This design was run with modified .lib files in place of the original ASAP7 PDK's. Gate delays, capacitances and power were changed (see the excerpt below), so these are not the results of the original ASAP7. The PDK's .lef, .gds and wire RC files are unchanged.

===== src/rtl/counter.sv =====
// Single-shot countdown timer: a rising edge on start loads COUNT_FROM,
// ready stays low until the count has passed zero.
module counter #(
   parameter int WIDTH      = 8,
   parameter int COUNT_FROM = 2
) (
   input  logic             clk,
   input  logic             rst_n,
   input  logic             start,
   output logic             ready,
   output logic [WIDTH-1:0] count
);

   localparam logic [0:0] IDLE = 1'b0;
   localparam logic [0:0] CNT  = 1'b1;
   localparam logic [WIDTH-1:0] LOAD = COUNT_FROM[WIDTH-1:0];

   logic [0:0]       state_q, state_d;
   logic [WIDTH-1:0] count_q, count_d;
   logic             ready_q, ready_d;
   logic             start_q;
   logic             trig;

   assign trig  = start & ~start_q;
   assign ready = ready_q;
   assign count = count_q;

   always_comb begin
      state_d = state_q;
      count_d = count_q;
      ready_d = ready_q;
      unique case (state_q)
         IDLE: begin
            if (trig) begin
               count_d = LOAD;
               ready_d = 1'b0;
               state_d = CNT;
            end
         end
         CNT: begin
            // Triggers are ignored here, including on the final edge.
            if (count_q != '0) begin
               count_d = count_q - 1'b1;
            end else begin
               ready_d = 1'b1;
               state_d = IDLE;
            end
         end
         default: begin
            state_d = IDLE;
            count_d = '0;
            ready_d = 1'b1;
         end
      endcase
   end

   always_ff @(posedge clk or negedge rst_n) begin
      if (!rst_n) begin
         state_q <= IDLE;
         count_q <= '0;
         ready_q <= 1'b1;
         start_q <= 1'b0;
      end else begin
         state_q <= state_d;
         count_q <= count_d;
         ready_q <= ready_d;
         start_q <= start;
      end
   end

endmodule


===== config.mk =====
export PLATFORM = asap7
export DESIGN_NAME = counter
export DESIGN_NICKNAME = d
export VERILOG_FILES = /design/src/rtl/counter.sv
export SDC_FILE = /design/constraint.sdc
export NUM_CORES = 1
export LEC_CHECK = 0
export ABC_AREA = 1
export BC_NLDM_LIB_FILES = /design/modified/asap7sc7p5t_AO_RVT_FF_nldm_211120.lib /design/modified/asap7sc7p5t_INVBUF_RVT_FF_nldm_220122.lib /design/modified/asap7sc7p5t_OA_RVT_FF_nldm_211120.lib /design/modified/asap7sc7p5t_SIMPLE_RVT_FF_nldm_211120.lib /design/modified/asap7sc7p5t_SEQ_RVT_FF_nldm_220123.lib
export BUFFER_PORTS_ARGS = -buffer_cell BUFx2_ASAP7_75t_R
export CAP_MARGIN = 25
export CORE_MARGIN = 1
export CORE_UTILIZATION = 54
export CORNER = BC
export DETAILED_ROUTE_END_ITERATION = 6
export GPL_ROUTABILITY_DRIVEN = 0
export PLACE_DENSITY = 0.8
export SLEW_MARGIN = 25
export SYNTH_ARGS = -nofsm -noshare
export SYNTH_HDL_FRONTEND = slang
export SYNTH_SLANG_ARGS = --single-unit

===== constraint.sdc =====
# times in ps, capacitances in fF
create_clock -name clk -period 233 [get_ports clk]
set_input_delay 23.3 -clock clk [delete_from_list [all_inputs] [get_ports clk]]
set_output_delay 23.3 -clock clk [all_outputs]
set_load 0.5 [all_outputs]

===== asap7_excerpts/config.mk =====
# Some lines of asap7/config.mk
# A value set with ?= is a default, which the design's own settings replace.
export DONT_USE_CELLS          = *x1p*_ASAP7* *xp*_ASAP7*
export DONT_USE_CELLS          += SDF* ICG*
export IO_PLACER_H             ?= M4
export IO_PLACER_V             ?= M5
export MIN_ROUTING_LAYER       ?= M2
export MIN_CLK_ROUTING_LAYER   ?= M4
export MAX_ROUTING_LAYER       ?= M7

===== asap7_excerpts/tech.lef =====
# Some lines of asap7/lef/asap7_tech_1x_201209.lef
LAYER M1
  TYPE ROUTING ;
  DIRECTION VERTICAL ;
  PITCH 0.036 ;
  WIDTH 0.018 ;
END M1
LAYER M2
  TYPE ROUTING ;
  DIRECTION HORIZONTAL ;
  WIDTH 0.018 ;
  PITCH 0.045 0.036 ;
END M2
LAYER M3
  TYPE ROUTING ;
  DIRECTION VERTICAL ;
  PITCH 0.036 ;
  WIDTH 0.018 ;
END M3
LAYER M4
  TYPE ROUTING ;
  DIRECTION HORIZONTAL ;
  PITCH 0.048 ;
  WIDTH 0.024 ;
END M4
LAYER M5
  TYPE ROUTING ;
  DIRECTION VERTICAL ;
  PITCH 0.048 ;
  WIDTH 0.024 ;
END M5
LAYER M6
  TYPE ROUTING ;
  DIRECTION HORIZONTAL ;
  PITCH 0.064 ;
  WIDTH 0.032 ;
END M6
LAYER M7
  TYPE ROUTING ;
  DIRECTION VERTICAL ;
  PITCH 0.064 ;
  WIDTH 0.032 ;
  TYPE ROUTING ;
  DIRECTION VERTICAL ;
END M7
# Some lines of asap7/lef/asap7sc7p5t_28_R_1x_220121a.lef
SITE asap7sc7p5t
  CLASS CORE ;
  SIZE 0.054 BY 0.270 ;
END asap7sc7p5t

===== asap7_excerpts/setRC.tcl =====
# Some lines of asap7/setRC.tcl
# Resistance in kohm and capacitance in fF, per um of wire. Final timing uses extracted values instead.
set_layer_rc -layer M2 -resistance 4.62311E-02 -capacitance 1.84542E-01
set_layer_rc -layer M3 -resistance 3.63251E-02 -capacitance 1.53955E-01
set_layer_rc -layer M4 -resistance 2.03083E-02 -capacitance 1.89434E-01
set_layer_rc -layer M5 -resistance 1.93005E-02 -capacitance 1.71593E-01
set_layer_rc -layer M6 -resistance 1.18619E-02 -capacitance 1.76146E-01
set_layer_rc -layer M7 -resistance 1.25311E-02 -capacitance 1.47030E-01
set_wire_rc -signal -resistance 3.23151E-02 -capacitance 1.73323E-01
set_wire_rc -clock -resistance 5.13971E-02 -capacitance 1.44549E-01

===== asap7_excerpts/modified/cells.lib =====
/* modified .lib: these are not the original PDK's values */
/* Excerpt of the modified library that the flow read. It holds, for a selection of cell families,
   the type with the most instances after synthesis (run 1). Some cells of the worst setup path
   after layout (run 1) are included. Some of that path's arcs have their delay table, with only the
   index points near the path's slews and loads. The other tables are samples, cut to their first
   index points. All files have the units and conditions of the first. Everything else is left out.
   */
/* /design/modified/asap7sc7p5t_AO_RVT_FF_nldm_211120.lib (modified) */
library (asap7sc7p5t_AO_RVT_FF_nldm_211120) {
  delay_model : table_lookup;
  capacitive_load_unit (1,ff);
  leakage_power_unit : "1pW";
  time_unit : "1ps";
  voltage_unit : "1V";
  nom_voltage : 0.77;
  lu_table_template (delay_template_7x7_x1) {
    variable_1 : input_net_transition;
    variable_2 : total_output_net_capacitance;
  }
  power_lut_template (power_template_7x7_x1) {
    variable_1 : input_transition_time;
    variable_2 : total_output_net_capacitance;
  }
  cell (AOI21x1_ASAP7_75t_R) {
    area : 0.11664;
    leakage_power () {
      value : 39.5884;
    }
    pin (Y) {
      direction : output;
      function : "(!A1 * !B) + (!A2 * !B)";
      timing () {
        related_pin : "A1";
        timing_sense : negative_unate;
        timing_type : combinational;
        cell_rise (delay_template_7x7_x1) {
          index_1 ("5, 10");
          index_2 ("0.36, 0.72");
          values ( \
            "5.55037, 6.51406", \
            "6.42477, 7.4961" \
          );
        }
      }
      internal_power () {
        related_pin : "B";
        when : "(!A1 * !A2)";
        rise_power (power_template_7x7_x1) {
          index_1 ("5, 10, 20");
          index_2 ("0.36, 0.72, 1.44");
          values ( \
            "0.367024, 0.372428, 0.378044", \
            "0.360847, 0.363845, 0.369134", \
            "0.365644, 0.366717, 0.368641" \
          );
        }
      }
    }
    pin (A1) {
      direction : input;
      capacitance : 1.26459;
      rise_capacitance : 1.24775;
      fall_capacitance : 1.26459;
    }
    pin (A2) {
      direction : input;
      capacitance : 1.11157;
      rise_capacitance : 1.11062;
      fall_capacitance : 1.11157;
    }
    pin (B) {
      direction : input;
      capacitance : 1.26645;
      rise_capacitance : 1.26645;
      fall_capacitance : 1.26391;
    }
  }
}
/* /design/modified/asap7sc7p5t_INVBUF_RVT_FF_nldm_220122.lib (modified) */
library (asap7sc7p5t_INVBUF_RVT_FF_nldm_211120) {
  lu_table_template (delay_template_7x7_x1) {
    variable_1 : input_net_transition;
    variable_2 : total_output_net_capacitance;
  }
  cell (BUFx2_ASAP7_75t_R) {
    area : 0.0729;
    leakage_power () {
      value : 66.9735;
    }
    pin (Y) {
      direction : output;
      function : "A";
      timing () {
        related_pin : "A";
        timing_sense : positive_unate;
        timing_type : combinational;
        cell_rise (delay_template_7x7_x1) {
          index_1 ("10, 20");
          index_2 ("1.44, 2.88");
          values ( \
            "20.5562, 23.8551", \
            "24.464, 27.7423" \
          );
        }
      }
    }
    pin (A) {
      direction : input;
      capacitance : 0.755925;
      rise_capacitance : 0.755925;
      fall_capacitance : 0.755485;
    }
  }
  cell (BUFx3_ASAP7_75t_R) {
    area : 0.08748;
    pin (Y) {
      direction : output;
      function : "A";
      timing () {
        related_pin : "A";
        timing_sense : positive_unate;
        timing_type : combinational;
        cell_fall (delay_template_7x7_x1) {
          index_1 ("10, 20, 40");
          index_2 ("2.88, 5.76, 11.52");
          values ( \
            "22.0231, 25.8979, 32.7613", \
            "26.4283, 30.3103, 37.192", \
            "33.1667, 37.2209, 44.2381" \
          );
        }
      }
    }
    pin (A) {
      direction : input;
      capacitance : 0.908502;
      rise_capacitance : 0.908309;
      fall_capacitance : 0.908502;
    }
  }
  cell (INVx1_ASAP7_75t_R) {
    area : 0.04374;
    leakage_power () {
      value : 24.4622;
    }
    pin (Y) {
      direction : output;
      function : "!A";
      timing () {
        related_pin : "A";
        timing_sense : negative_unate;
        timing_type : combinational;
        cell_rise (delay_template_7x7_x1) {
          index_1 ("10, 20");
          index_2 ("1.44, 2.88");
          values ( \
            "8.77241, 12.5882", \
            "11.5546, 16.0743" \
          );
        }
      }
    }
    pin (A) {
      direction : input;
      capacitance : 0.909342;
      rise_capacitance : 0.909292;
      fall_capacitance : 0.909342;
    }
  }
}
/* /design/modified/asap7sc7p5t_OA_RVT_FF_nldm_211120.lib (modified) */
library (asap7sc7p5t_OA_RVT_FF_nldm_211120) {
  lu_table_template (delay_template_7x7_x1) {
    variable_1 : input_net_transition;
    variable_2 : total_output_net_capacitance;
  }
  cell (OAI21x1_ASAP7_75t_R) {
    area : 0.11664;
    leakage_power () {
      value : 58.6077;
    }
    pin (Y) {
      direction : output;
      function : "(!A1 * !A2) + (!B)";
      timing () {
        related_pin : "A1";
        timing_sense : negative_unate;
        timing_type : combinational;
        cell_rise (delay_template_7x7_x1) {
          index_1 ("5, 10, 20");
          index_2 ("0.72, 1.44, 2.88");
          values ( \
            "10.0638, 12.5929, 17.486", \
            "12.051, 14.5403, 19.4485", \
            "15.3673, 18.4463, 23.7039" \
          );
        }
      }
    }
    pin (A1) {
      direction : input;
      capacitance : 1.31356;
      rise_capacitance : 1.31356;
      fall_capacitance : 1.29842;
    }
    pin (A2) {
      direction : input;
      capacitance : 1.14366;
      rise_capacitance : 1.14227;
      fall_capacitance : 1.14366;
    }
    pin (B) {
      direction : input;
      capacitance : 1.46162;
      rise_capacitance : 1.46097;
      fall_capacitance : 1.46162;
    }
  }
}
/* /design/modified/asap7sc7p5t_SIMPLE_RVT_FF_nldm_211120.lib (modified) */
library (asap7sc7p5t_SIMPLE_RVT_FF_nldm_250407) {
  lu_table_template (delay_template_7x7) {
    variable_1 : input_net_transition;
    variable_2 : total_output_net_capacitance;
  }
  power_lut_template (power_template_7x7) {
    variable_1 : input_transition_time;
    variable_2 : total_output_net_capacitance;
  }
  cell (AND2x2_ASAP7_75t_R) {
    area : 0.08748;
    cell_leakage_power : 52.092;
    leakage_power () {
      value : 52.092;
    }
    pin (Y) {
      direction : output;
      function : "(A * B)";
      timing () {
        related_pin : "A";
        timing_sense : positive_unate;
        timing_type : combinational;
        cell_rise (delay_template_7x7) {
          index_1 ("5, 10");
          index_2 ("1.44, 2.88, 5.76");
          values ( \
            "13.7802, 16.1398, 20.2101", \
            "14.7, 17.0573, 21.1223" \
          );
        }
      }
      internal_power () {
        related_pin : "B";
        rise_power (power_template_7x7) {
          index_1 ("5, 10");
          index_2 ("1.44, 2.88");
          values ( \
            "0.386908, 0.399828", \
            "0.381057, 0.392351" \
          );
        }
      }
    }
    pin (A) {
      direction : input;
      capacitance : 0.757806;
      rise_capacitance : 0.757806;
      fall_capacitance : 0.742676;
    }
    pin (B) {
      direction : input;
      capacitance : 0.773195;
      rise_capacitance : 0.772026;
      fall_capacitance : 0.773195;
    }
  }
  cell (NAND2x1_ASAP7_75t_R) {
    area : 0.08748;
    cell_leakage_power : 29.9393;
    leakage_power () {
      value : 29.9393;
    }
    pin (Y) {
      direction : output;
      function : "(!A) + (!B)";
      timing () {
        related_pin : "A";
        timing_sense : negative_unate;
        timing_type : combinational;
        cell_rise (delay_template_7x7) {
          index_1 ("5, 10");
          index_2 ("0.72, 1.44, 2.88");
          values ( \
            "9.30593, 11.7086, 16.3792", \
            "11.2728, 13.6898, 18.3922" \
          );
        }
      }
    }
    pin (A) {
      direction : input;
      capacitance : 1.17609;
      rise_capacitance : 1.17609;
      fall_capacitance : 1.13939;
    }
    pin (B) {
      direction : input;
      capacitance : 1.1778;
      rise_capacitance : 1.17604;
      fall_capacitance : 1.1778;
    }
  }
  cell (NOR2x1_ASAP7_75t_R) {
    area : 0.08748;
    cell_leakage_power : 36.6983;
    leakage_power () {
      value : 36.6983;
    }
    pin (Y) {
      direction : output;
      function : "(!A * !B)";
      timing () {
        related_pin : "A";
        timing_sense : negative_unate;
        timing_type : combinational;
        cell_rise (delay_template_7x7) {
          index_1 ("5, 10, 20");
          index_2 ("0.72, 1.44");
          values ( \
            "8.92376, 11.4083", \
            "10.5267, 13.0905", \
            "12.5917, 15.6485" \
          );
        }
      }
    }
    pin (A) {
      direction : input;
      capacitance : 1.26375;
      rise_capacitance : 1.22119;
      fall_capacitance : 1.26375;
    }
    pin (B) {
      direction : input;
      capacitance : 1.28086;
      rise_capacitance : 1.28086;
      fall_capacitance : 1.27859;
    }
  }
  cell (OR3x1_ASAP7_75t_R) {
    area : 0.08748;
    cell_leakage_power : 38.5876;
    leakage_power () {
      value : 38.5876;
    }
    pin (Y) {
      direction : output;
      function : "(A) + (B) + (C)";
      timing () {
        related_pin : "A";
        timing_sense : positive_unate;
        timing_type : combinational;
        cell_rise (delay_template_7x7) {
          index_1 ("5, 10, 20");
          index_2 ("0.72, 1.44");
          values ( \
            "8.28799, 10.0149", \
            "9.45553, 11.1846", \
            "11.0503, 12.8042" \
          );
        }
      }
    }
    pin (A) {
      direction : input;
      capacitance : 0.908636;
      rise_capacitance : 0.908636;
      fall_capacitance : 0.906929;
    }
    pin (B) {
      direction : input;
      capacitance : 0.85233;
      rise_capacitance : 0.836029;
      fall_capacitance : 0.85233;
    }
    pin (C) {
      direction : input;
      capacitance : 0.898313;
      rise_capacitance : 0.880097;
      fall_capacitance : 0.898313;
    }
  }
  cell (TIEHIx1_ASAP7_75t_R) {
    area : 0.04374;
    cell_leakage_power : 0.683228;
    leakage_power () {
      value : 0.683228;
    }
    pin (H) {
      direction : output;
      function : "1";
    }
  }
  cell (XOR2x2_ASAP7_75t_R) {
    area : 0.16038;
    cell_leakage_power : 75.7056;
    leakage_power () {
      value : 75.7056;
    }
    pin (Y) {
      direction : output;
      function : "(A * !B) + (!A * B)";
      timing () {
        related_pin : "A";
        timing_sense : non_unate;
        timing_type : combinational;
        cell_rise (delay_template_7x7) {
          index_1 ("5, 10, 20");
          index_2 ("1.44, 2.88");
          values ( \
            "22.0626, 24.5318", \
            "23.4641, 25.9372", \
            "25.9014, 28.3766" \
          );
        }
      }
    }
    pin (A) {
      direction : input;
      capacitance : 1.47382;
      rise_capacitance : 1.3597;
      fall_capacitance : 1.47382;
    }
    pin (B) {
      direction : input;
      capacitance : 1.60098;
      rise_capacitance : 1.60098;
      fall_capacitance : 1.5913;
    }
  }
}
/* /design/modified/asap7sc7p5t_SEQ_RVT_FF_nldm_220123.lib (modified) */
library (asap7sc7p5t_SEQ_RVT_FF_nldm_220123) {
  lu_table_template (delay_template_7x7) {
    variable_1 : input_net_transition;
    variable_2 : total_output_net_capacitance;
  }
  power_lut_template (passive_power_template_7x1) {
    variable_1 : input_transition_time;
  }
  cell (DFFASRHQNx1_ASAP7_75t_R) {
    area : 0.37908;
    leakage_power () {
      value : 76.2684;
    }
    pin (QN) {
      direction : output;
      function : "IQN";
      timing () {
        related_pin : "CLK";
        timing_sense : non_unate;
        timing_type : rising_edge;
        cell_fall (delay_template_7x7) {
          index_1 ("20, 40, 80");
          index_2 ("0.72, 1.44, 2.88");
          values ( \
            "58.0167, 63.5789, 72.5607", \
            "63.9098, 69.4674, 78.4361", \
            "71.7383, 77.289, 86.2629" \
          );
        }
      }
    }
    pin (CLK) {
      direction : input;
      capacitance : 0.639003;
      rise_capacitance : 0.639003;
      fall_capacitance : 0.638757;
      internal_power () {
        when : "(!D * !RESETN * !SETN * !QN)";
        rise_power (passive_power_template_7x1) {
          index_1 ("5, 10");
          values ( \
            "0.23415, 0.230762" \
          );
        }
      }
    }
    pin (D) {
      direction : input;
      capacitance : 0.791755;
      rise_capacitance : 0.791755;
      fall_capacitance : 0.788049;
    }
    pin (RESETN) {
      direction : input;
      capacitance : 1.01969;
      rise_capacitance : 1.01969;
      fall_capacitance : 1.01638;
    }
    pin (SETN) {
      direction : input;
      capacitance : 1.47886;
      rise_capacitance : 1.47588;
      fall_capacitance : 1.47886;
    }
    ff (IQN,IQNN) {
      clear : "!SETN";
      clocked_on : "CLK";
      next_state : "!D";
      preset : "!RESETN";
    }
  }
}

Results with the modified .lib:
* After elaboration in Yosys (flattened, before gate mapping)
Cells that the tools add are included.
Operators by class: add/sub/neg operators 1, multiply operators 0, divide/modulo/power cells 0, $lt $le $gt $ge 0, eq/ne operators 3, shift-type cells 0, multiplexer cells 9, bitwise logic cells 3, reduce and logical (&&, ||, !) cells 3
Operator list (number):
- 8-bit two-way mux | 2
- 8-bit case mux with 2 select lines | 1
- 8-bit nonzero test | 1
- 8-bit by 1-bit subtractor with 8-bit output, second input constant | 1
- 1-bit two-way mux | 4
- 2-bit inequality test, second input constant | 2
- 1-bit case mux with 2 select lines | 2
- 2-bit AND reduction | 2
- 2-bit by 1-bit inequality test with 1-bit output, second input constant | 1
- 1-bit NOT | 2
- 1-bit bitwise AND | 1
Storage, ports and cells: bits in registers 11, latch bits 0, RAM bits 0, memory bits (read-only) 0, bits of input ports 3, output and inout port bits 9, word-level logic and storage cells 23, memories 0

* Depth between registers and ports, before layout
Gate-level depths: netlist (run 1).
depth in word-level cells 4, depth in mapped cells 6, gate-level depth less buffers 6

* Worst setup path after synthesis (run 1)
OpenSTA, ideal clock, no wires.
path type register -> register, start reg count_q[1], in the netlist count[1], end reg count_q[5], in the netlist count[5], library setup time 22.1 ps, arrival time 181.4 ps, data required time 210.9 ps, setup slack 29.5 ps, stages on the path, launching flop included 6, path buffers 0, period minus slack after synthesis 203.5 ps, path through DFFASRHQNx1 AND2x4 AND2x4 AOI21x1 OAI21x1 NAND2x1
On the way: longest elaborated chain between the ends 3, elaborated cells on any way between the ends 6, classes of those cells add/sub (1); eq/ne (1); mux (2); reduce/logical (2)
RTL lines:
- from (decl) | RTL line 19 | logic [WIDTH-1:0] count_q, count_d;
- from (signal assigned) | RTL line 65 | count_q <= count_d;
- 8-bit by 1-bit subtractor with 8-bit output or 8-bit nonzero test (tied branches) | RTL line 43, 42
- 8-bit two-way mux or 2-bit by 1-bit inequality test with 1-bit output (tied branches)
- 8-bit case mux with 2 select lines or 2-bit AND reduction (tied branches)
Parallel ways exist; a longest one is shown, timed or not. The select of a mux whose other input is x is not followed. A chain may end at the register's enable or synchronous reset.

* Worst setup path in the final report (run 1)
start reg count_q[0], in the netlist count[0], end out count[0]
RTL lines:
- to (decl) | RTL line 11 | output logic [WIDTH-1:0] count
No word-level cell between the ends.

* The excerpt's cells in the synthesized netlist (run 1)
Cells by type:
- DFFASRHQNx1 | number 11, total area 4.170 sq um
- AND2x2 | number 11, total area 0.962 sq um
- INVx1 | number 11, total area 0.481 sq um
- AOI21x1 | number 6, total area 0.700 sq um
- NAND2x1 | number 5, total area 0.437 sq um
- XOR2x2 | number 3, total area 0.481 sq um
- OAI21x1 | number 3, total area 0.350 sq um
- OR3x1 | number 3, total area 0.262 sq um
- NOR2x1 | number 2, total area 0.175 sq um
- BUFx2 | number 1, total area 0.073 sq um
- TIEHIx1 | number 1, total area 0.044 sq um
- types not in the excerpt (6) | number 11, total area 1.064 sq um
- all cells | number 68, total area 9.200 sq um

* Cell delays on the worst setup path of the routed design (run 1)
With extracted wires. A load is pins plus wire; the timer also models wire resistance, so a delay can differ from the table's value at that load.
Start of the path: path type register -> output, clock arrival at the launching flip-flop 48.2 ps
Arc by arc:
- DFFASRHQNx1 | arc CLK->QN, transitions rise->fall, input wire delay 0.0 ps, input transition 29.1 ps, load capacitance 2.54 fF, arc delay 73.0 ps, arrival at the output 121.2 ps
- BUFx3 | arc A->Y, transitions fall->fall, input wire delay 0.2 ps, input transition 36.2 ps, load capacitance 3.85 fF, arc delay 33.1 ps, arrival at the output 154.5 ps
- INVx1 | arc A->Y, transitions fall->rise, input wire delay 0.3 ps, input transition 15.6 ps, load capacitance 1.46 fF, arc delay 10.4 ps, arrival at the output 165.1 ps
- BUFx2 | arc A->Y, transitions rise->rise, input wire delay 0.1 ps, input transition 12.9 ps, load capacitance 0.63 fF, arc delay 19.8 ps, arrival at the output 185.1 ps
At the end point: arrival time 185.1 ps, data required time 209.7 ps, setup slack 24.6 ps

Results with the modified .lib:
==> impl_metrics.csv, run 1 <==
group,metric,value,unit
timing,setup_ws,24.6,ps
worst_hold_path,min_path_type,"input port to register",
final_layout,area_growth,34.1,%
final_layout,final_common_cell,"BUFx2",
place,placed_area,11.6,um2
route,wl,150,um
synth,ys_types,17,
place,placed_cells,121,
timing,timing_hold_violations_final,0,
power,p_sw,0.221,mW
timing,setup_tns,0,ps
route,drt-initial-drc-count,13,
synth,async_reset_ff_share,100,%
power,pwr-share-comb,66.3,%
place,dp_hpwl,114,um
final_layout,num-fill-cells,85,
clock_tree,clock_latency,48,ps
place,post-place-ws,34.8,ps
power,clockPowerShare,10.7,%
timing,slew_violations,0,
clock_tree,h-tree-depth,1,
final_layout,final_area,12.3,um2
final_layout,fin_util,80.6,%
synth,netlist_area,9.20,um2
global_route,grt_pass1_vias,658,
timing,fin_crit_sh,89.4,%
power,intPower,0.229,mW
timing,rsz0062_at_grt,"no",
synth,synth_seq_cells,11,
synth,ys_warn_count,1,
outcome,status,"complete, no violations",
setup_path,cp_max_fo,4,
die,start_util,60.1,%
power,swShare,49.2,%
setup_path,cp-end-kind,"output port",
final_layout,antenna_cells,0,
synth,syn_avg_cell_area,0.135,um2
timing,whs,8.34,ps
global_route,grt_usage,5.68,%
global_route,grt_pass1_wl,266,um
power,power.leakage,3.65,nW
global_route,grt_overflow,0,
setup_path,critPathLaunchType,"register",
clock_tree,cts_setup_buffers,0,
clock_tree,clock-sinks,11,
die,core,15.3,um2
global_route,grt_max_degree,11,
route,ant_nets,0,
setup_path,worstSetupPathType,"register to output port",
timing,worst_pin_slew,80.7,ps
run,cap_violations,0,
clock_tree,cts_tree,"built",
route,viasPerCell,4.88,
die,die_x,6.13,um
die,die_y,6.13,um
clock_tree,clkTransAtPathRegs,29,ps
final_layout,final_nets,107,
synth,yosysSeqAreaShare,45.3,%
final_layout,layout-drive-gt1-share,43.7,%
setup_path,crit_required,210,ps
die,die_area,37.5,um2
final_layout,layout_common_cells,"BUFx2, INVx1, AND2x2, DFFASRHQNx1, TIEHIx1",
clock_tree,root_buffer,"BUFx2",
power,finalPower,0.450,mW
route,wire_per_inst,1.15,um
power,vdd_drop_max,0.00811,V
setup_path,arrival,185,ps
synth,ys.flop_type,"DFFASRHQNx1",
route,vias,639,
route,dr.pass1.iters,3,
timing,fmax,4.80,GHz
power,power_density,36500,nW/um2
power,sequentialPowerShare,23.0,%
timing,fin_skew,4.69,ps
place,numPortBuffers,11,
route,drc_errors,0,
final_layout,fin_cells,131,
timing,min_period,208,ps
die,rows,14,
die,ios,12,
timing,relSlewSlack,74.8,%
clock_tree,clock_path_buffers,2,
synth,syn_inst,68,
timing,finalSetupViolations,0,
clock_tree,numCtsBuffers,3,
## cell families (layout without fill, tap and decap cells)
group,count (synthesis),after routing,share of synthesized area (%)
XOR/XNOR,3,3,5.23
AO/OA/AOI/OAI,13,13,15.4
AND/OR/NAND/NOR,27,27,26.9
buffers and inverters,13,38,6.66
flip-flops,11,11,45.3
other,1,11,0.475
## worst max-delay path: stages (launching register included)
cell and delay (ps):
DFFASRHQNx1 73, BUFx3 33, INVx1 10, BUFx2 20
## layout make-up
type | count | area [um2] | share of cell area, %
well taps | 28 | 0.816 | 6.62
tie cells | 11 | 0.481 | 3.90
clock buffers | 3 | 0.219 | 1.77
flip-flops and latches | 11 | 4.17 | 33.8
inverters | 12 | 0.539 | 4.37
multi-input cells | 43 | 4.37 | 35.5
clock inverters | 1 | 0.0583 | 0.473
repair buffers | 22 | 1.68 | 13.6
## sequential cells by signal (all words and copies together), names as in the netlist
| register | cells |
|---|---|
| state_q | 1 |
| ready | 1 |
| count | 8 |
| start_q | 1 |
## cell usage after synthesis (all sizes together) (2+ instances only)
cell type | count | area share, %
AND2 | 13 | 14
AND3 | 3 | 2.9
AO21 | 3 | 2.9
AOI21 | 6 | 7.6
DFFASRHQN | 11 | 45
INV | 12 | 5.9
NAND2 | 5 | 4.8
NOR2 | 2 | 1.9
OAI21 | 3 | 3.8
OR3 | 3 | 2.9
XOR2 | 3 | 5.2
## power groups by stage
stage	Sequential, mW	Combinational, mW	Clock [mW]
after CTS	0.104	0.300	0.0482
after floorplan	0.110	0.229	0
after global placement	0.105	0.296	0
after global routing	0.106	0.312	0.0505
final	0.104	0.299	0.0481
after detailed placement	0.105	0.297	0
## layer usage
metal | up-vias | wire length [um] | GRT usage [%]
M2 | 337 | 53 | 11.5
M1 | 267 | - | -
M3 | 28 | 75 | 11.8
M4 | 7 | 15 | 2.60
M5 | 0 | 5 | 1.94
M7 | - | 0 | 0
M6 | 0 | 0 | 0
## path summary, 6_finish.rpt
| check | depth (start not counted) | end | slack (ps) | start |
|---|---|---|---|---|
| hold / removal | 3 | start_q | 8 | start |
| hold reg to reg | 1 | count[7] | 58 | count[7] |
| min in group asynchronous | 4 | ready | 13 | rst_n |
| setup reg to reg | 3 | count[5] | 27 | state_q |
| setup / recovery | 3 | count[0] | 25 | count[0] |
| max in group asynchronous | 5 | count[5] | 161 | rst_n |
## timing repair
item / CTS / global route
resized for setup: 0 / 0
hold buffers: 6 / 0
endpoints found under the hold margin: 12 / 0
No activity file was read; power rests on OpenSTA's default activity.
==> run 2, diff against run 1 <==
==> constraint.sdc (replaced) <==
# times in ps, capacitances in fF
create_clock -name clk -period 233 [get_ports clk]
set_input_delay 69.9 -clock clk [delete_from_list [all_inputs] [get_ports clk]]
set_output_delay 69.9 -clock clk [all_outputs]
set_load 0.5 [all_outputs]
Results with the modified .lib:
==> run 2 against run 1 <==
The run now ends with negative setup slack unresolved. Final cell count rose by 2.3%. Register-to-register slack got worse by 21 ps. Total power is 12% higher. Final area rose by 4.0%. Via count increased by 12%. Clock skew is 0.87 ps lower. Clock-buffer cell count is the same. Setup slack worse by 39 ps. Critical endpoint is now count[1].
==> impl_metrics.csv, run 2 (synthesis gave the netlist of run 1 again) <==
group,metric,value,unit
setup_path,crit_required,163,ps
timing,worst_pin_slew,91.5,ps
global_route,grt_max_degree,12,
global_route,grt_util_m4,3.19,%
setup_path,cp_max_fo,3,
timing,relSlewSlack,71.4,%
clock_tree,clock_latency,49,ps
power,p_sw,0.246,mW
setup_path,cpPeakStageDelay,72,ps
final_layout,final_common_cell,"BUFx3",
timing,min_period,247,ps
power,clockPowerShare,9.6,%
power,swShare,48.7,%
die,die_area,37.5,um2
route,routed-wl-m4,21,um
place,dp_hpwl,117,um
route,drc_errors,0,
clock_tree,clock-sinks,11,
final_layout,area_growth,39.5,%
final_layout,final_nets,110,
global_route,grt_overflow,0,
power,pwr-share-comb,69.7,%
timing,fmax,4.05,GHz
setup_path,arrival,177,ps
power,vdd_drop_max,0.0111,V
final_layout,fin_util,83.8,%
route,vias,717,
global_route,grt_pass1_wl,286,um
timing,fin_crit_sh,106,%
die,start_util,60.1,%
worst_hold_path,min_path_type,"input port to register",
place,numPortBuffers,11,
setup_path,critPathLaunchType,"register",
global_route,busiest_layer,"M3",
final_layout,layout_common_cells,"BUFx3, AND2x2, DFFASRHQNx1, TIEHIx1, INVx1",
global_route,m3_usage,13.3,%
clock_tree,h-tree-depth,1,
place,placed_area,11.4,um2
timing,finalSetupViolations,2,
die,rows,14,
setup_path,path_cells,"BUFx3, INVx2, BUFx3",
route,wl,188,um
timing,fin_skew,3.83,ps
final_layout,final_area,12.8,um2
timing,timing_hold_violations_final,0,
setup_path,worstSetupPathType,"register to output port",
final_layout,multi_input_area,4.49,um2
outcome,status,"finished with violations",
route,ant_nets,0,
final_layout,largest_register_ffs,8,
timing,whs,16.6,ps
die,core,15.3,um2
route,drt-initial-drc-count,5,
run,cap_violations,0,
power,intPower,0.259,mW
global_route,use_m2,12.8,%
final_layout,num-fill-cells,77,
power,power.leakage,4.12,nW
final_layout,fin_cells,134,
power,power_density,39300,nW/um2
clock_tree,cts_tree,"built",
clock_tree,clock_path_buffers,2,
timing,setup_ws,-14.2,ps
die,ios,12,
route,dr.pass1.iters,2,
global_route,grt_pass1_vias,650,
place,post-place-ws,18.7,ps
die,die_x,6.13,um
timing,rsz0062_at_grt,"yes",
timing,setup_tns,-20.9,ps
place,placed_cells,119,
setup_path,cp-end-kind,"output port",
route,wire_per_inst,1.40,um
power,finalPower,0.504,mW
clock_tree,numCtsBuffers,3,
clock_tree,clkTransAtPathRegs,28,ps
final_layout,layout-drive-gt1-share,46.2,%
die,die_y,6.13,um
timing,slew_violations,0,
clock_tree,root_buffer,"BUFx2",
setup_path,path_common_cell,"BUFx3",
final_layout,antenna_cells,0,
power,sequentialPowerShare,20.8,%
route,dr_wl_m3,91,um
route,wl_m2,65,um
outcome,failed_checks,"negative setup slack",
route,viasPerCell,5.35,
final_layout,regArea,4.17,um2
global_route,grt_usage,6.61,%
clock_tree,cts_hold_buf,0,
setup_path,crit_path_top_delay_cell,"DFFASRHQNx1",
[run 2: cell types whose count changed in the layout (fill, tap and decap cells not counted)]
cell,delta
BUFx3,+14
BUFx2,-12
INVx1,-2
INVx2,+2
AOI21x1,+1
[run 2: layout make-up]
class | count | area share, %
clock inverters | 1 | 0.455
multi-input cells | 44 | 35.0
inverters | 12 | 4.43
well taps | 28 | 6.36
tie cells | 11 | 3.75
clock buffers | 3 | 1.70
repair buffers | 24 | 15.8
flip-flops and latches | 11 | 32.5
[run 2: power by group through the flow]
stage / combinational [mW] / clock (mW) / sequential (mW)
finish: 0.351 / 0.0482 / 0.105
global route: 0.364 / 0.0516 / 0.107
CTS: 0.322 / 0.0488 / 0.102
detailed placement: 0.282 / 0 / 0.112
global placement: 0.279 / 0 / 0.112
floorplan: 0.229 / 0 / 0.110
[run 2: timing repair]
item                                    CTS  global route
gates cloned                              0             1
resized for setup                         4             4
setup buffers                             7             4
pin swaps                                 0             1
endpoints found under the setup margin    7            11
endpoints found under the hold margin     0             0
[run 2: path summary, 6_finish.rpt]
| check | to | from | slack [ps] | depth (start not counted) |
|---|---|---|---|---|
| max | count[1] | count[1] | -14 | 3 |
| min reg2reg | ready | ready | 66 | 2 |
| max in group asynchronous | ready | rst_n | 170 | 1 |
| max reg2reg | count[5] | count[0] | 7 | 6 |
| min in group asynchronous | count[0] | rst_n | 18 | 1 |
| min | start_q | start | 17 | 1 |
[run 2: per-layer routing]
layer,share of wire [%],vias to the layer above
M1,-,275
M2,35,385
M3,48,46
M4,11,11
M5,5.3,0
M6,0,0
M7,0,-
[run 2: worst max-delay path: cells and delay by family (launching register included)]
kind,cells,cell delay (ps)
buffers and inverters,3,56
DFF,1,72
==> run 3, diff against run 2 <==
==> config.mk (replaced) <==
export PLATFORM = asap7
export DESIGN_NAME = counter
export DESIGN_NICKNAME = d
export VERILOG_FILES = /design/src/rtl/counter.sv
export SDC_FILE = /design/constraint.sdc
export NUM_CORES = 1
export LEC_CHECK = 0
export BC_NLDM_LIB_FILES = /design/modified/asap7sc7p5t_AO_RVT_FF_nldm_211120.lib /design/modified/asap7sc7p5t_INVBUF_RVT_FF_nldm_220122.lib /design/modified/asap7sc7p5t_OA_RVT_FF_nldm_211120.lib /design/modified/asap7sc7p5t_SIMPLE_RVT_FF_nldm_211120.lib /design/modified/asap7sc7p5t_SEQ_RVT_FF_nldm_220123.lib
export BUFFER_PORTS_ARGS = -buffer_cell BUFx2_ASAP7_75t_R
export CORE_AREA = 1 1 5.1 5.3
export CORNER = BC
export DETAILED_ROUTE_END_ITERATION = 6
export DIE_AREA = 0 0 6.1 6.3
export GPL_ROUTABILITY_DRIVEN = 0
export PLACE_DENSITY = 0.77
export SLEW_MARGIN = 25
export SYNTH_ARGS = -nofsm -noshare
export SYNTH_HDL_FRONTEND = slang
export SYNTH_SLANG_ARGS = --single-unit
Results with the modified .lib:
==> run 3 against run 2 <==
The run now ends clean. Utilization fell by 14 points. Final area fell by 10%. Routed wire length fell by 19%. Sequential power fell by 4%. Sequential cell count did not move. Setup slack improved by 19 ps. Final cell count fell by 9.7%. Synthesized area fell by 9.0%. Clock power rose by 4%. Total power fell by 18%. Combinational power fell by 25%. Clock-buffer cell count rose by 1. Largest cell class is now sequential cells.
==> impl_metrics.csv, run 3 <==
group,metric,value,unit
clock_tree,clock_path_buffers,2,
run,cap_violations,0,
global_route,grt_usage,5.37,%
outcome,status,"complete, no violations",
die,ios,12,
synth,synth_seq_cells,11,
setup_path,cp-end-kind,"output port",
timing,rsz0062_at_grt,"yes",
setup_path,path_cells,"INVx1, BUFx2",
synth,ys.flop_type,"DFFASRHQNx1",
timing,timing_hold_violations_final,0,
setup_path,cpPeakStageDelay,72,ps
clock_tree,h-tree-depth,1,
power,clockPowerShare,12.1,%
die,core,16.4,um2
final_layout,final_nets,95,
final_layout,num-fill-cells,100,
route,ant_nets,0,
setup_path,path_buf_inv,2,
power,sequentialPowerShare,24.5,%
setup_path,worstSetupPathType,"register to output port",
synth,yosys-top-cells-count,"DFFASRHQNx1, INVx1, OAI21x1",
die,start_util,51.0,%
worst_hold_path,min-delay-start,"start",
die,die_x,6.10,um
synth,synthTopCellsByArea,"DFFASRHQNx1, OAI21x1, INVx1, AO21x1, AND4x1",
setup_path,crit_start,"count[1]",
global_route,grt_max_degree,12,
setup_path,crit_required,163,ps
route,wl_m2,52,um
synth,ys_types,20,
route,vias,664,
route,wl,153,um
setup_path,critical_path.top_delay_family,"flip-flops",
power,power.leakage,3.30,nW
timing,finalSetupViolations,0,
synth,yosysSeqAreaShare,49.8,%
power,power_density,36000,nW/um2
global_route,grt_pass1_vias,585,
route,dr.pass1.iters,2,
clock_tree,clkTransAtPathRegs,25,ps
place,placed_cells,108,
power,finalPower,0.413,mW
route,dr_wl_m3,77,um
route,routed-wl-m4,14,um
place,dp_hpwl,108,um
route,wire_per_inst,1.26,um
final_layout,fin_cells,121,
final_layout,antenna_cells,0,
final_layout,area_growth,37.3,%
timing,relSlewSlack,76.8,%
route,drt-initial-drc-count,7,
timing,whs,19.3,ps
power,p_sw,0.200,mW
synth,ys_warn_count,1,
synth,yosys.area.top_type,"DFFASRHQNx1",
clock_tree,clock-sinks,11,
global_route,grt_overflow,0,
route,viasPerCell,5.49,
clock_tree,cts_hold_buf,0,
die,die_y,6.30,um
power,intPower,0.213,mW
timing,fin_crit_sh,97.9,%
timing,slew_violations,0,
global_route,grt_pass1_wl,249,um
timing,fmax,4.38,GHz
clock_tree,clock_latency,47,ps
clock_tree,numCtsBuffers,3,
final_layout,layout_common_cells,"BUFx2, BUFx3, INVx1, DFFASRHQNx1, TIEHIx1",
route,drc_errors,0,
final_layout,fin_util,70.0,%
power,vdd_drop_max,0.00743,V
timing,min_period,228,ps
final_layout,final_common_cell,"BUFx2",
synth,synth_top_area_share,49.8,%
place,numPortBuffers,11,
timing,fin_skew,2.65,ps
setup_path,crit_path_top_delay_cell,"DFFASRHQNx1",
timing,worst_pin_slew,74.2,ps
clock_tree,cts_tree,"built",
synth,syn_avg_cell_area,0.149,um2
die,die_area,38.4,um2
clock_tree,root_buffer,"BUFx2",
timing,setup_tns,0,ps
power,pwr-share-comb,63.4,%
power,swShare,48.5,%
setup_path,critPathLaunchType,"register",
setup_path,cp_max_fo,2,
final_layout,layout-drive-gt1-share,35.2,%
final_layout,largest_register_ffs,8,
setup_path,r2r-start,"count[3]",
synth,syn_inst,56,
synth,netlist_area,8.37,um2
setup_path,arrival,158,ps
synth,async_reset_ff_share,100,%
worst_hold_path,min_path_type,"input port to register",
die,rows,15,
run 3: changes by cell type after synthesis, moves of 2 or more:
cell and change:
XOR2x2 -3, AND2x2 -11, NAND2x1 -3, AND4x1 +3, AND2x4 -2, AOI21x1 -4, OAI21x1 +2
run 3: worst reg2reg max path, stage delays in order, from the launching register on:
cell         delay, ps
DFFASRHQNx1         70
BUFx3               33
AND4x1              18
AOI21x1             21
OR2x6               24
OA211x2             28
run 3: area by class of cell:
type | instances | area [um2] | share of cell area (%)
tie | 11 | 0.481 | 4.19
inverter | 11 | 0.481 | 4.19
tap | 30 | 0.875 | 7.61
clock buffer | 4 | 0.292 | 2.54
timing repair buffer | 22 | 1.78 | 15.5
multi-input combinational | 32 | 3.41 | 29.7
sequential | 11 | 4.17 | 36.3
run 3: per-layer routing:
metal | track usage [%] | share of wire, %
M7 | 0 | 0
M6 | 0 | 0
M4 | 2.06 | 9.2
M3 | 9.28 | 50
M5 | 4.35 | 5.9
M2 | 11.1 | 34
run 3: per-stage QoR:
stage,area (um2),setup slack (ps)
final,11.5,4.82
after global routing,11.5,-0.986
after CTS,11.2,0.297
after detailed placement,10.4,37.9
after global placement,10.4,39.0
after floorplan,8.81,21.3
run 3: cells by family (layout without fill, tap and decap cells):
kind of cell           Yosys count  in the layout  synth area share (%)
other                            1             11                 0.523
XOR/XNOR                         1              1                  1.92
AND/OR/NAND/NOR                 15             15                  17.6
buffers and inverters           12             37                  8.89
flip-flops                      11             11                  49.8
AO/OA/AOI/OAI                   16             16                  21.3
run 3: repair_timing:
action,in CTS,in global routing
setup buffers,6,3
resized for setup,0,1
endpoints found under the setup margin,6,4
run 3: final timing paths:
check	endpoint	slack, ps	cells past startpoint
min in group asynchronous	count[6]	20	1
max in group asynchronous	ready	171	1
worst min-delay path	start_q	19	1
worst max register to register	count[1]	22	5
worst min register to register	count[6]	69	2
worst max-delay path	count[1]	5	2
run 3: power by group through the flow:
stage / clock [mW] / combinational, mW / sequential, mW
after global routing: 0.0521 / 0.273 / 0.103
final: 0.0500 / 0.262 / 0.101
after CTS: 0.0507 / 0.245 / 0.103
after detailed placement: 0 / 0.205 / 0.122
after global placement: 0 / 0.203 / 0.121
after floorplan: 0 / 0.173 / 0.122
